**src/rtl/mixer_pkg.sv**
```systemverilog
// Shared encoding for the carrier/code mixers and accumulators: input
// magnitude levels, product width and the magnitude lookup.
package mixer_pkg;

    localparam int unsigned IF_MAG_LO   = 1;
    localparam int unsigned IF_MAG_HI   = 3;
    localparam int unsigned CARR_MAG_LO = 1;
    localparam int unsigned CARR_MAG_HI = 2;
    localparam int unsigned MIX_MAG_W   = 3;

    // Exact product of the decoded magnitudes; the largest case (3 x 2 = 6)
    // fits in MIX_MAG_W bits, so no rounding or saturation is needed.
    function automatic logic [MIX_MAG_W-1:0] mix_mag_f(input logic if_mag,
                                                       input logic carrier_mag);
        logic [MIX_MAG_W-1:0] if_lvl;
        logic [MIX_MAG_W-1:0] carr_lvl;
        if_lvl   = if_mag      ? MIX_MAG_W'(IF_MAG_HI)   : MIX_MAG_W'(IF_MAG_LO);
        carr_lvl = carrier_mag ? MIX_MAG_W'(CARR_MAG_HI) : MIX_MAG_W'(CARR_MAG_LO);
        return if_lvl * carr_lvl;
    endfunction

endpackage

```
**src/rtl/carrier_mixer_core.sv**
```systemverilog
// Combinational sign/magnitude multiplier: sign agreement via XNOR and the
// magnitude from the shared lookup.
module carrier_mixer_core
    import mixer_pkg::*;
(
    input  logic                 if_sign,
    input  logic                 if_mag,
    input  logic                 carrier_sign,
    input  logic                 carrier_mag,
    output logic                 mix_sign,
    output logic [MIX_MAG_W-1:0] mix_mag
);

    // Product is positive when both signs agree; magnitude comes from the table.
    always_comb begin
        mix_sign = ~(if_sign ^ carrier_sign);
        mix_mag  = mix_mag_f(if_mag, carrier_mag);
    end

endmodule

```
**src/rtl/carrier_mixer.sv**
```systemverilog
// Carrier wipe-off for one tracking channel: multiplies the 2-bit IF sample by
// the 2-bit local carrier, optionally registering the sign/magnitude product
// so the downstream accumulator sees a clock-aligned input.
module carrier_mixer
    import mixer_pkg::*;
#(
    parameter bit OUT_REG = 1'b1
) (
    input  logic                 clk,
    input  logic                 rst,
    input  logic                 en,
    input  logic                 if_sign,
    input  logic                 if_mag,
    input  logic                 carrier_sign,
    input  logic                 carrier_mag,
    output logic                 mix_sign,
    output logic [MIX_MAG_W-1:0] mix_mag
);

    logic                 prod_sign;
    logic [MIX_MAG_W-1:0] prod_mag;

    carrier_mixer_core u_core (
        .if_sign      (if_sign),
        .if_mag       (if_mag),
        .carrier_sign (carrier_sign),
        .carrier_mag  (carrier_mag),
        .mix_sign     (prod_sign),
        .mix_mag      (prod_mag)
    );

    if (OUT_REG) begin : g_reg
        // Output register: reset wins over en, so a sample in flight is dropped;
        // mag 0 after reset means "no contribution".
        // NOTE: sequential state uses non-blocking assignments so every flop
        // samples pre-edge values regardless of statement order.
        always_ff @(posedge clk) begin
            if (rst) begin
                mix_sign <= 1'b0;
                mix_mag  <= '0;
            end else if (en) begin
                mix_sign <= prod_sign;
                mix_mag  <= prod_mag;
            end
        end
    end else begin : g_comb
        // clk, rst and en have no function in the combinational build.
        logic unused_ctrl;
        assign unused_ctrl = &{1'b0, clk, rst, en};

        // Pass the core product straight through; no reset value exists here.
        always_comb begin
            mix_sign = prod_sign;
            mix_mag  = prod_mag;
        end
    end

endmodule

```
**config.mk**
```make
export PLATFORM = asap7
export DESIGN_NAME = carrier_mixer
export DESIGN_NICKNAME = d
export VERILOG_FILES = /design/src/rtl/mixer_pkg.sv /design/src/rtl/carrier_mixer_core.sv /design/src/rtl/carrier_mixer.sv
export SDC_FILE = /design/constraint.sdc
export NUM_CORES = 1
export LEC_CHECK = 0
export ABC_AREA = 1
export BUFFER_PORTS_ARGS = -buffer_cell BUFx2_ASAP7_75t_R
export CAP_MARGIN = 20
export CORE_AREA = 2.5 2.5 6.6 6.8
export CORNER = WC
export CTS_CLUSTER_DIAMETER = 20
export CTS_CLUSTER_SIZE = 14
export DETAILED_ROUTE_END_ITERATION = 16
export DIE_AREA = 0 0 9.1 9.3
export SLEW_MARGIN = 0
export SYNTH_ARGS = -nofsm -noshare
export SYNTH_HDL_FRONTEND = slang
export SYNTH_SLANG_ARGS = --single-unit
```
**constraint.sdc**
```tcl
# times in ps, capacitances in fF
create_clock -name clk -period 240 [get_ports clk]
set_input_delay 24 -clock clk [delete_from_list [all_inputs] [get_ports clk]]
set_output_delay 24 -clock clk [all_outputs]
set_load 1 [all_outputs]
```
**asap7_excerpts/config.mk**
```make
# From asap7/config.mk (excerpt)
# A value set with ?= is a default, which the design's own settings replace.
export DONT_USE_CELLS          = *x1p*_ASAP7* *xp*_ASAP7*
export DONT_USE_CELLS          += SDF* ICG*
export IO_PLACER_H             ?= M4
export IO_PLACER_V             ?= M5
export MIN_ROUTING_LAYER       ?= M2
export MIN_CLK_ROUTING_LAYER   ?= M4
export MAX_ROUTING_LAYER       ?= M7
```
**asap7_excerpts/tech.lef**
```lef
# From asap7/lef/asap7_tech_1x_201209.lef (excerpt)
LAYER M2
  TYPE ROUTING ;
  DIRECTION HORIZONTAL ;
  WIDTH 0.018 ;
  PITCH 0.045 0.036 ;
END M2
LAYER M3
  TYPE ROUTING ;
  DIRECTION VERTICAL ;
  PITCH 0.036 ;
  WIDTH 0.018 ;
END M3
LAYER M4
  TYPE ROUTING ;
  DIRECTION HORIZONTAL ;
  PITCH 0.048 ;
  WIDTH 0.024 ;
END M4
LAYER M5
  TYPE ROUTING ;
  DIRECTION VERTICAL ;
  PITCH 0.048 ;
  WIDTH 0.024 ;
END M5
LAYER M6
  TYPE ROUTING ;
  DIRECTION HORIZONTAL ;
  PITCH 0.064 ;
  WIDTH 0.032 ;
END M6
LAYER M7
  TYPE ROUTING ;
  DIRECTION VERTICAL ;
  PITCH 0.064 ;
  WIDTH 0.032 ;
  TYPE ROUTING ;
  DIRECTION VERTICAL ;
END M7
# From asap7/lef/asap7sc7p5t_28_R_1x_220121a.lef (excerpt)
SITE asap7sc7p5t
  CLASS CORE ;
  SIZE 0.054 BY 0.270 ;
END asap7sc7p5t
```
**asap7_excerpts/setRC.tcl**
```tcl
# From asap7/setRC.tcl (excerpt)
# kohm/um and fF/um, for estimates until the routed wires are extracted.
set_layer_rc -layer M2 -resistance 4.62311E-02 -capacitance 1.84542E-01
set_layer_rc -layer M3 -resistance 3.63251E-02 -capacitance 1.53955E-01
set_layer_rc -layer M4 -resistance 2.03083E-02 -capacitance 1.89434E-01
set_layer_rc -layer M5 -resistance 1.93005E-02 -capacitance 1.71593E-01
set_layer_rc -layer M6 -resistance 1.18619E-02 -capacitance 1.76146E-01
set_layer_rc -layer M7 -resistance 1.25311E-02 -capacitance 1.47030E-01
set_wire_rc -signal -resistance 3.23151E-02 -capacitance 1.73323E-01
set_wire_rc -clock -resistance 5.13971E-02 -capacitance 1.44549E-01
```
**asap7_excerpts/cells.lib**
```liberty
/* An excerpt, not the whole library; the values are those that the flow read. It holds, for a
   selection of cell families, the type with the most total area after synthesis of run 1. It also
   covers part of the worst setup path after layout of run 1. Delay tables are given for some arcs
   of that path. All files have the units and conditions of the first. Other cells, attributes and
   tables are omitted. */
/* asap7/lib/NLDM/asap7sc7p5t_AO_RVT_SS_nldm_211120.lib.gz */
library (asap7sc7p5t_AO_RVT_SS_nldm_211120) {
  delay_model : table_lookup;
  capacitive_load_unit (1,ff);
  leakage_power_unit : "1pW";
  time_unit : "1ps";
  voltage_unit : "1V";
  nom_temperature : 100;
  nom_voltage : 0.63;
  operating_conditions (PVT_0P63V_100C) {
    process : 1;
    temperature : 100;
    voltage : 0.63;
  }
  cell (AOI21x1_ASAP7_75t_R) {
    area : 0.11664;
    leakage_power () {
      value : 1808.77;
    }
    pin (Y) {
      direction : output;
      function : "(!A1 * !B) + (!A2 * !B)";
    }
    pin (A1) {
      direction : input;
      capacitance : 1.02945;
      rise_capacitance : 1.02081;
      fall_capacitance : 1.02945;
    }
    pin (A2) {
      direction : input;
      capacitance : 0.885352;
      rise_capacitance : 0.885352;
      fall_capacitance : 0.883103;
    }
    pin (B) {
      direction : input;
      capacitance : 1.06635;
      rise_capacitance : 1.06635;
      fall_capacitance : 1.06424;
    }
  }
}
/* asap7/lib/NLDM/asap7sc7p5t_INVBUF_RVT_SS_nldm_220122.lib.gz */
library (asap7sc7p5t_INVBUF_RVT_SS_nldm_211120) {
  lu_table_template (delay_template_7x7_x1) {
    variable_1 : input_net_transition;
    variable_2 : total_output_net_capacitance;
  }
  cell (BUFx12f_ASAP7_75t_R) {
    area : 0.26244;
    leakage_power () {
      value : 11315.4;
    }
    pin (Y) {
      direction : output;
      function : "A";
    }
    pin (A) {
      direction : input;
      capacitance : 2.17579;
      rise_capacitance : 2.17579;
      fall_capacitance : 2.17482;
    }
  }
  cell (BUFx2_ASAP7_75t_R) {
    area : 0.0729;
    pin (Y) {
      direction : output;
      function : "A";
      timing () {
        related_pin : "A";
        timing_sense : positive_unate;
        timing_type : combinational;
        cell_fall (delay_template_7x7_x1) {
          index_1 ("5, 10, 20, 40, 80, 160, 320");
          index_2 ("1.44, 2.88, 5.76, 11.52, 23.04, 46.08, 92.16");
          values ( \
            "27.6902, 32.3373, 40.2369, 54.6986, 82.7959, 138.678, 250.223", \
            "29.3422, 33.9744, 41.8852, 56.3616, 84.4575, 140.361, 251.908", \
            "32.9584, 37.607, 45.5072, 60.0092, 88.1342, 144.035, 255.588", \
            "39.9892, 44.6455, 52.5143, 66.8659, 94.9252, 150.788, 262.339", \
            "51.0861, 56.051, 64.2226, 78.8034, 106.827, 162.144, 273.686", \
            "65.5947, 71.0918, 79.6918, 94.6481, 122.853, 178.479, 288.892", \
            "84.2326, 90.3932, 99.7744, 115.247, 143.56, 199.475, 310.949" \
          );
        }
      }
    }
    pin (A) {
      direction : input;
      capacitance : 0.5065;
      rise_capacitance : 0.5065;
      fall_capacitance : 0.506375;
    }
  }
}
/* asap7/lib/NLDM/asap7sc7p5t_SEQ_RVT_SS_nldm_220123.lib */
library (asap7sc7p5t_SEQ_RVT_SS_nldm_220123) {
  lu_table_template (delay_template_7x7) {
    variable_1 : input_net_transition;
    variable_2 : total_output_net_capacitance;
  }
  cell (DFFHQNx1_ASAP7_75t_R) {
    area : 0.2916;
    leakage_power () {
      value : 3148.24;
    }
    pin (QN) {
      direction : output;
      function : "IQN";
      timing () {
        related_pin : "CLK";
        timing_sense : non_unate;
        timing_type : rising_edge;
        cell_rise (delay_template_7x7) {
          index_1 ("5, 10, 20, 40, 80, 160, 320");
          index_2 ("0.72, 1.44, 2.88, 5.76, 11.52, 23.04, 46.08");
          values ( \
            "68.8935, 76.5347, 89.0468, 110.158, 148.157, 222.098, 369.315", \
            "70.7005, 78.3365, 90.8545, 111.962, 149.964, 223.905, 371.122", \
            "74.3807, 82.0118, 94.5251, 115.641, 153.635, 227.579, 374.803", \
            "81.1795, 88.81, 101.323, 122.435, 160.434, 234.392, 381.591", \
            "91.51, 99.1698, 111.686, 132.8, 170.79, 244.732, 391.961", \
            "106.218, 113.873, 126.389, 147.51, 185.513, 259.439, 406.666", \
            "126.752, 134.408, 146.944, 168.06, 206.058, 280.033, 427.459" \
          );
        }
      }
    }
    pin (CLK) {
      direction : input;
      capacitance : 0.446638;
      rise_capacitance : 0.446567;
      fall_capacitance : 0.446638;
    }
    pin (D) {
      direction : input;
      capacitance : 0.524726;
      rise_capacitance : 0.524726;
      fall_capacitance : 0.518657;
    }
    ff (IQN,IQNN) {
      clocked_on : "CLK";
      next_state : "!D";
    }
  }
}
```
Word-level counts from Yosys, hierarchy flattened
Cells that the tools add are included.
W data, S select, Z words.
{ "word_totals": {"inputBits": 7, "elab_cells": 7, "out_inout_bits": 4, "regBits": 4} }
{ "classes": {"n_mux": 2, "multipliers": 1, "n_bitwise": 2} }
{ "op_table": {"columns": ["op", "n"], "rows": [
  ["$mux W2", 2],
  ["$mul A3 B3 Y3", 1],
  ["$not A1 Y1", 1],
  ["$xor A1 B1 Y1", 1]
]} }

Logic depth before layout (Yosys ltp)
Gate-level depths: netlist of run 1.
{ "depth": {"ltp_word": 2, "mapped_depth": 4, "mapped_depth_nobuf": 3} }

Modules after synthesis
From an unflattened synthesis of run 1, not the netlist that was laid out.
{ "unflattened": {"cells_unflattened": 25, "area_unflattened_um2": 3.178} }
{ "modules_own_cells": {"columns": ["module", "area_each_um2", "cells_each", "n_inst", "seq_area_each_um2"], "rows": [
  ["carrier_mixer", 2.697, 21, 1, 1.166],
  ["carrier_mixer_core", 0.481, 4, 1, 0.000]
]} }

Worst setup path after synthesis of run 1
No wires, ideal clock.
{ "synth_path": {"path_kind": "register -> register", "startpoint": "register, netlist name mix_mag[2]", "endpoint": "register mix_mag[2]", "t_arrival_ps": 147.2, "required_time_ps": 210.0, "path_buffers": 0, "slack_ps": 62.8, "setup_time_ps": 30.0, "period_less_slack_ps": 177.2, "stages_incl_launch_ff": 4, "path_cell_list": "DFFHQNx1 -> INVx8 -> NAND2x1 -> AOI21x1"} }
{ "synth_rtl": {"columns": ["element", "line", "text"], "rows": [
  ["to (signal assigned)", "carrier_mixer.sv:43", "mix_mag <= prod_mag;"],
  ["to (decl)", "carrier_mixer.sv:17", "output logic [MIX_MAG_W-1:0] mix_mag"]
]} }

Worst setup path in the final report of run 1
{ "layout_path": {"startpoint": "register mix_mag[2]", "endpoint": "output mix_mag[2]"} }
No word-level cell between the ends.

Use of the excerpt's cells after synthesis of run 1
{ "synth_cells_by_type": {"columns": ["cell_type", "n", "total_area_um2"], "rows": [
  ["DFFHQNx1", 4, 1.166],
  ["AOI21x1", 4, 0.467],
  ["BUFx12f", 1, 0.262],
  ["other types (9)", 13, 1.283],
  ["total", 22, 3.178]
]} }

Worst setup path after layout of run 1, arc by arc
Extracted parasitics: loads include the wires, and delays are computed at the effective capacitance, not at the whole load.
{ "layout_launch": {"path_kind": "register -> output", "launch_clk_at_ps": 50.4} }
{ "layout_path_arcs": {"columns": ["cell_type", "pins", "edge_in_out", "wire_delay_in_ps", "input_transition_ps", "output_load_fF", "cell_delay_ps", "t_out_ps"], "rows": [
  ["DFFHQNx1", "CLK->QN", "rise->rise", 0.0, 15.5, 4.32, 103.2, 153.6],
  ["INVx8", "A->Y", "rise->fall", 0.3, 80.5, 1.55, 17.5, 171.5],
  ["BUFx2", "A->Y", "fall->fall", 0.1, 19.0, 1.31, 32.1, 203.7]
]} }
{ "layout_path_end": {"t_arrival_ps": 203.8, "required_time_ps": 216.0, "slack_ps": 12.2} }

==> results.cfg, run 1 <==
[sta]
finClkSkew_ps = 0
period_share_pct = 94.9
period_minus_slack_ps = 228
fmax_ghz = 4.39
worst_pin_slew_ps = 80.5
rsz0062_at_grt = false
tns_ps = 0
hold_viol_final = 0
hold_ws_ps = 14.8
setup-violations-final = 0
finalWorstSetupSlack_ps = 12.2
final_max_slew_viol_count = 0
slew_headroom_pct = 74.9

[global_route]
grt_pass1_wl_um = 103
grt_pass1_vias = 212
grt_max_degree = 8
grt_remaining_overflow = 0
track_usage_pct = 1.14

[worst_setup_path]
end_kind = primary output
critPathArrivalTime_ps = 204
cp_num_buf_inv = 2
crit_slowest_cell = DFFHQNx1
path_cells = INVx8, BUFx2
crit_required_ps = 216
path_class = reg2out
slowest_delay_ps = 103
critPathMaxFanout = 2
critical_path.top_delay_family = flip-flops
start_kind = flip-flop

[placed_design]
port_buffers = 10
gp_congestion = 0.450
placed_area_um2 = 4.52
pre_cts_slack_ps = 61.3
place_hpwl_um = 60

[pwr]
clkPwrFrac_pct = 38.6
p_per_area_mw_per_mm2 = 8560
ir_worst_vdd_mv = 2.18
p_int_uw = 30.4
seqPwrFrac_pct = 42.1
power_frac_comb_pct = 19.3
p_leak_uw = 0.0507
swShare_pct = 26.0
power_switching_uw = 10.7

[final_layout]
insertedDiodeCount = 0
syn_to_final_growth_pct = 51.4
stdcell_area_um2 = 4.81
nets = 44
drive_gt1_share_pct = 57.1

[route]
wl_per_cell_um = 1.02
first_pass_iters = 1
wl_m4_um = 24
routed_wl_um = 66
remaining_drc_errors = 0
antenna_left = 0
num_vias = 216
drt-m2-wl_um = 25
via_per_inst = 3.32
route.m3.wl_um = 15
drt_iter0_markers = 0

[floorplan]
die_y_um = 9.30
rows = 15
fp.dieArea_um2 = 84.6
initial_utilization_pct = 19.4
io_pins = 11
die_w_um = 9.10
core-area_um2 = 16.4

[yosys]
ys_seq_area_share_pct = 36.7
syn_avg_cell_area_um2 = 0.144
yosys_warnings = 1
netlist-cell-type-count = 12
syn_inst = 22
ys.flop_type = DFFHQNx1
synth_area_um2 = 3.18
synth_top_area_share_pct = 36.7
synth_seq_cells = 4
synth_area_leaders = DFFHQNx1 (37%), AOI21x1 (15%), BUFx12f (8.3%)
async_flop_share_pct = 0
yosys.area.top_type = DFFHQNx1
synthesis.nets = 29
synth_top_cells_by_count = AOI21x1 (4), DFFHQNx1 (4)

[cts]
clockRootBuffer = BUFx2
hold_buffers = 1
h-tree-depth = 1
clock_sinks = 4
cts_tree = built
cts_buffers = 3
clock_latency_ps = 50
postCtsSetupBuffers = 0
cts_resized = 0
cts.clk_slew.worst_paths_ps = 15
cts.path.max_buffers = 2

[job]
drv_cap = 0

[outcome]
status = finished, final reports clean

[hold_path]
hold_class = in2reg
## worst reg2reg max path, stage by stage, from the launching register on
cell and delay [ps]:
DFFHQNx1 103, INVx8 18, NAND2x1 16, AOI21x1 16
## final timing paths
path | from | to | slack [ps] | cells past startpoint
max | mix_mag[2]$_SDFFE_PP0P_ | mix_mag[2] | 12 | 2
min | if_mag | mix_mag[1]$_SDFFE_PP0P_ | 15 | 3
max reg2reg | mix_mag[2]$_SDFFE_PP0P_ | mix_mag[2]$_SDFFE_PP0P_ | 67 | 3
min reg2reg | mix_sign$_SDFFE_PP0P_ | mix_sign$_SDFFE_PP0P_ | 97 | 3
## kinds of logic after synthesis
kind of cell              after synthesis  share of synthesized area [%]
AOI/OAI and AO/OA                       7                           25.2
buffers and inverters                   7                           22.5
DFF                                     4                           36.7
xor gates and xnor gates                1                           5.05
and+or+nand+nor                         3                           10.6
## sequential cells by signal, indices dropped and copies added (netlist names)
| register | flops |
|---|---|
| mix_mag | 3 |
| mix_sign | 1 |
## per-stage QoR
| stage | util (%) | cells | total power [uW] |
|---|---|---|---|
| floorplan | - | 22 | 23.0 |
| global placement | 27.6 | 61 | 25.6 |
| detailed placement | 27.6 | 61 | 25.6 |
| CTS | 29.3 | 65 | 41.8 |
| global route | 29.3 | 65 | 42.8 |
| finish | 29.3 | 65 | 41.2 |
## cell usage in the layout (no fill, tap or decap)
master / n
INVx5: 1
OAI21x1: 2
XOR2x2: 1
NAND3x1: 1
INVx2: 2
OA21x2: 1
INVx1: 2
AOI21x1: 4
INVx8: 1
BUFx2: 14
NAND2x1: 2
DFFHQNx1: 4
## routing by layer
layer | global-route usage, % | share of wire [%] | up-vias
M7 | 0 | 0 | -
M6 | 0 | 0 | 0
M5 | 0.287 | 1.5 | 0
M4 | 2.78 | 36 | 1
M3 | 1.11 | 23 | 15
M2 | 1.87 | 38 | 107
M1 | - | - | 93
## power by group through the flow
stage                     clock (uW)  combinational, uW  sequential (uW)
final                           15.9               7.94             17.3
after global placement             0               7.89             17.7
after floorplan                    0               5.36             17.7
after global routing            17.0               8.43             17.4
after detailed placement           0               7.86             17.7
after CTS                       16.3               8.10             17.3
## cell type report
type                    count  area (um^2)
flip-flops and latches      4         1.17
inverters                   6        0.452
repair buffers             11        0.802
well taps                  30        0.875
clock buffers               3        0.219
multi-input cells          11         1.30
fillers                    89         11.6
Note: power is estimated with default switching activity, not from simulation.
==> inputs of run 2 (changes only) <==
--- a/config.mk
+++ b/config.mk
@@ -14,6 +14,8 @@
 export CTS_CLUSTER_SIZE = 14
 export DETAILED_ROUTE_END_ITERATION = 16
 export DIE_AREA = 0 0 9.1 9.3
+export HOLD_SLACK_MARGIN = 12.0
+export REMOVE_ABC_BUFFERS = 1
 export SLEW_MARGIN = 0
 export SYNTH_ARGS = -nofsm -noshare
 export SYNTH_HDL_FRONTEND = slang
==> run 2 against run 1 <==
Against the previous run: total power is 1.0% lower; sequential share of layout area unchanged; die area did not move; cell count stayed put; critical endpoint unchanged; largest power group unchanged.
==> results.cfg, run 2 (synthesis gave the netlist of run 1 again) <==
[outcome]
status = finished, final reports clean

[worst_setup_path]
setup.worst_path.end = mix_mag[2]
crit_required_ps = 216
worstReg2RegEnd = mix_mag[2]$_SDFFE_PP0P_
timing.rr.start = mix_mag[2]$_SDFFE_PP0P_
start_kind = flip-flop
path_class = reg2out
path_cells = INVx8, BUFx2
slowest_delay_ps = 103
critPathArrivalTime_ps = 202
worstRegToRegCells = 3
reg2reg_slack_ps = 67
end_kind = primary output
crit_slowest_cell = DFFHQNx1
critPathMaxFanout = 2
crit_path_start = mix_mag[2]$_SDFFE_PP0P_

[cts]
clock_latency_ps = 49
clockRootBuffer = BUFx2
cts.path.max_buffers = 2
clock_sinks = 4
cts_tree = built
h-tree-depth = 1
cts_buffers = 3
cts.clk_slew.worst_paths_ps = 14

[route]
antenna_left = 0
remaining_drc_errors = 0
routed_wl_um = 63
via_per_inst = 3.29
drt_iter0_markers = 0
wl_per_cell_um = 0.969
first_pass_iters = 1
num_vias = 214

[global_route]
grt_remaining_overflow = 0
grt_pass1_vias = 215
grt_pass1_wl_um = 92
track_usage_pct = 1.02
grt_max_degree = 8

[floorplan]
rows = 15
die_y_um = 9.30
initial_utilization_pct = 19.4
die_w_um = 9.10
io_pins = 11
fp.dieArea_um2 = 84.6
core-area_um2 = 16.4

[sta]
worst_pin_slew_ps = 80.5
rsz0062_at_grt = false
period_minus_slack_ps = 226
tns_ps = 0
finalWorstSetupSlack_ps = 13.7
period_share_pct = 94.3
hold_viol_final = 0
final_max_slew_viol_count = 0
setup-violations-final = 0
slew_headroom_pct = 74.9
finClkSkew_ps = 0
fmax_ghz = 4.42

[placed_design]
port_buffers = 10
pre_cts_slack_ps = 60.5
placed_cells = 61
placed_area_um2 = 4.52
place_hpwl_um = 58.2
gp_congestion = 0.443

[final_layout]
drive_gt1_share_pct = 57.1
mostFrequentLayoutCells = BUFx2 (14), AOI21x1 (4), DFFHQNx1 (4)
top_register = mix_mag
utilization_pct = 29.3
insertedDiodeCount = 0
layout_commonest_cell = BUFx2
final_cells = 65
reg.largest.list = mix_mag (3), mix_sign (1)
syn_to_final_growth_pct = 51.4
nets = 44
stdcell_area_um2 = 4.81
largest_register_ffs = 3

[hold_path]
hold_class = in2reg

[pwr]
p_leak_uw = 0.0507
p_per_area_mw_per_mm2 = 8480
ir_worst_vdd_mv = 1.68

[job]
drv_cap = 0
[run 2: cell counts in the layout (fill, tap and decap cells not counted)]
No cell type changed its count.
[run 2: worst max-delay path: cells and delay by family, from the launching register on]
kind | cells | cell delay, ps
buffers and inverters | 2 | 49
flip-flops | 1 | 103
[run 2: cell type report]
class,instances,area [um^2]
Tap cell,30,0.875
Inverter,6,0.452
Fill cell,89,11.6
Timing Repair Buffer,11,0.802
Sequential cell,4,1.17
Clock buffer,3,0.219
Multi-Input combinational cell,11,1.30
[run 2: power breakdown]
| part | internal (uW) | switching (uW) | total [uW] |
|---|---|---|---|
| Clock | 9.76 | 5.70 | 15.5 |
| Sequential | 16.8 | 0.575 | 17.4 |
| Combinational | 3.90 | 4.01 | 7.95 |
| Total | 30.4 | 10.3 | 40.8 |
[run 2: repair_timing]
item                                   CTS  global route
setup buffers                            0             0
hold buffers                             1             0
setup endpoints to repair                0             0
endpoints found under the hold margin    2             0
resized for setup                        0             0
[run 2: worst min-delay path by stage]
stage | startpoint | endpoint | slack (ps) | depth (start not counted)
CTS | if_mag | mix_mag[1]$_SDFFE_PP0P_ | 16 | 3
finish | if_mag | mix_mag[1]$_SDFFE_PP0P_ | 16 | 3
floorplan | rst | mix_mag[1]$_SDFFE_PP0P_ | 15 | 1
global route | if_mag | mix_mag[1]$_SDFFE_PP0P_ | 16 | 3
global placement | rst | mix_mag[2]$_SDFFE_PP0P_ | 53 | 2
detailed placement | rst | mix_mag[2]$_SDFFE_PP0P_ | 52 | 2
[run 2: routing by layer]
layer  vias up  wire length, um  track usage [%]
M1          93                -                -
M2         100               20             1.49
M3          16               18             1.04
M4           5               19             2.33
M5           0                4            0.574
M6           0                0                0
M7           -                0                0
[run 2: metrics by stage]
| step | hold WS [ps] | total power [uW] |
|---|---|---|
| 2_1_floorplan | 15.3 | 21.5 |
| 3_3_place_gp | 53.1 | 25.5 |
| 3_5_place_dp | 52.4 | 25.5 |
| 4_1_cts | 15.7 | 41.3 |
| 5_1_grt | 16.3 | 42.1 |
| 6_report | 16.2 | 40.8 |
==> inputs of run 3 (changes only) <==
--- a/config.mk
+++ b/config.mk
@@ -19,4 +19,6 @@
 export SLEW_MARGIN = 0
 export SYNTH_ARGS = -nofsm -noshare
 export SYNTH_HDL_FRONTEND = slang
+export SYNTH_HIERARCHICAL = 1
+export SYNTH_MINIMUM_KEEP_SIZE = 0
 export SYNTH_SLANG_ARGS = --single-unit
==> run 3 against run 2 <==
Against the previous run: worst hold slack better by 5.3 ps; wire length is 6.3% higher; flip-flop and latch count stayed put; via count is 4.2% higher; synthesized cell count is 14% higher; sequential share of layout area is 1.3 points lower; non-clock buffer count stayed put; setup slack better by 23 ps; total power is 0.91% higher; clock-buffer cell count stayed put; clock power hardly changed; largest power group unchanged.
==> results.cfg, run 3 <==
[global_route]
grt_pass1_wl_um = 106
grt_remaining_overflow = 0
track_usage_pct = 1.16
grt_pass1_vias = 229
grt_max_degree = 6

[hold_path]
hold_class = in2reg

[route]
first_pass_iters = 1
routed_wl_um = 67
num_vias = 223
drt_iter0_markers = 0
remaining_drc_errors = 0
via_per_inst = 3.23
antenna_left = 0
wl_per_cell_um = 0.971

[cts]
cts_buffers = 3
clock_sinks = 4
cts.clk_slew.worst_paths_ps = 14
clockRootBuffer = BUFx2
cts.path.max_buffers = 2
clock_latency_ps = 49
postCtsSetupBuffers = 0
cts_tree = built
h-tree-depth = 1

[final_layout]
nFillCells = 97
top_register = mix_mag
largest_register_ffs = 3
layout_commonest_cell = BUFx2
syn_to_final_growth_pct = 59.7
insertedDiodeCount = 0
nets = 48
mostFrequentLayoutCells = BUFx2 (14), NAND2x1 (8), AOI21x1 (4), DFFHQNx1 (4), INVx3 (3)
drive_gt1_share_pct = 53.8
utilization_pct = 30.9
reg.largest.list = mix_mag (3), mix_sign (1)

[pwr]
clkPwrFrac_pct = 38.2
power_switching_uw = 10.6
seqPwrFrac_pct = 42.0
p_per_area_mw_per_mm2 = 8110
power_uw = 41.2
swShare_pct = 25.7
ir_worst_vdd_mv = 1.50
p_int_uw = 30.5
power_frac_comb_pct = 19.8
p_leak_uw = 0.0537

[sta]
final_max_slew_viol_count = 0
hold_viol_final = 0
period_minus_slack_ps = 203
period_share_pct = 84.8
finalWorstSetupSlack_ps = 36.6
hold_ws_ps = 21.5
tns_ps = 0
worst_pin_slew_ps = 50.3
setup-violations-final = 0
finClkSkew_ps = 0
rsz0062_at_grt = false
fmax_ghz = 4.92
slew_headroom_pct = 84.3

[yosys]
yosys.area.top_type = DFFHQNx1
synth_area_um2 = 3.18
synth_seq_cells = 4
syn_avg_cell_area_um2 = 0.127
ys.flop_type = DFFHQNx1
synth_top_area_share_pct = 36.7
async_flop_share_pct = 0
synth_top_cells_by_count = NAND2x1 (8), AOI21x1 (4), DFFHQNx1 (4)
synth_area_leaders = DFFHQNx1 (37%), NAND2x1 (22%), AOI21x1 (15%)
netlist-cell-type-count = 10
syn_inst = 25
synth_most_common_cell = NAND2x1
yosys_warnings = 33
ys_seq_area_share_pct = 36.7

[worst_setup_path]
start_kind = flip-flop
critPathMaxFanout = 2
path_cells = INVx3, BUFx2
critical_path.top_delay_family = flip-flops
slowest_delay_ps = 83
critPathArrivalTime_ps = 179
cp_num_buf_inv = 2
crit_slowest_cell = DFFHQNx1
crit_required_ps = 216
path_class = reg2out
end_kind = primary output

[floorplan]
initial_utilization_pct = 19.4
io_pins = 11
rows = 15
fp.dieArea_um2 = 84.6
core-area_um2 = 16.4
die_w_um = 9.10
die_y_um = 9.30

[placed_design]
pre_cts_slack_ps = 82.6
place_hpwl_um = 61.1
gp_congestion = 0.444
port_buffers = 10

[outcome]
status = finished, final reports clean

[job]
drv_cap = 0
==> run 3: area by class of cell <==
| cell class | count | area [um^2] | area share [%] |
|---|---|---|---|
| repair buffers | 11 | 0.802 | 15.8 |
| multi-input cells | 15 | 1.60 | 31.6 |
| clock buffers | 3 | 0.219 | 4.31 |
| inverters | 6 | 0.408 | 8.05 |
| well taps | 30 | 0.875 | 17.2 |
| flip-flops and latches | 4 | 1.17 | 23.0 |
==> run 3: power groups by stage <==
stage               Combinational, uW  Sequential, uW  Clock, uW
detailed placement               8.15            17.6          0
global route                     8.77            17.3       16.9
floorplan                        4.44            17.6          0
finish                           8.17            17.3       15.7
CTS                              8.38            17.3       16.0
global placement                 8.11            17.6          0
==> run 3: worst paths after layout <==
check	startpoint	slack, ps	endpoint	cells past startpoint
setup / recovery	mix_sign$_SDFFE_PP0P_	37	mix_sign	2
hold / removal	if_sign	21	mix_sign$_SDFFE_PP0P_	4
setup reg to reg	mix_sign$_SDFFE_PP0P_	87	mix_sign$_SDFFE_PP0P_	3
hold reg to reg	mix_mag[2]$_SDFFE_PP0P_	101	mix_mag[2]$_SDFFE_PP0P_	3
==> run 3: timing repair <==
| action | CTS | global route |
|---|---|---|
| hold buffers | 1 | 0 |
| hold endpoints to repair | 4 | 0 |
| gates resized for setup | 0 | 0 |
==> run 3: layer usage <==
| layer | vias up | global-route usage, % | routed length [um] | part of all wire [%] |
|---|---|---|---|---|
| M5 | 0 | 1.58 | 6 | 9.0 |
| M3 | 14 | 1.29 | 20 | 30 |
| M7 | - | 0 | 0 | 0 |
| M2 | 103 | 2.21 | 29 | 43 |
| M4 | 6 | 0.943 | 11 | 16 |
| M6 | 0 | 0 | 0 | 0 |
| M1 | 100 | - | - | - |
==> run 3: logic make-up after synthesis <==
group                     Yosys count  synth area share [%]
AOI/OAI and AO/OA                   4                  14.7
and+or+nand+nor                    10                  30.3
buffers and inverters               6                  12.8
DFF                                 4                  36.7
xor gates and xnor gates            1                  5.50
==> run 3: tightest hold or removal path: stages <==
cell and delay [ps]:
BUFx2 21, XNOR2x1 13, NAND2x1 16, AOI21x1 14
==> run 3: through the flow <==
stage	cells	instance area, um^2
2_1_floorplan	25	3.18
3_5_place_dp	65	4.78
4_1_cts	69	5.07
6_report	69	5.07
3_3_place_gp	65	4.78
5_1_grt	69	5.07
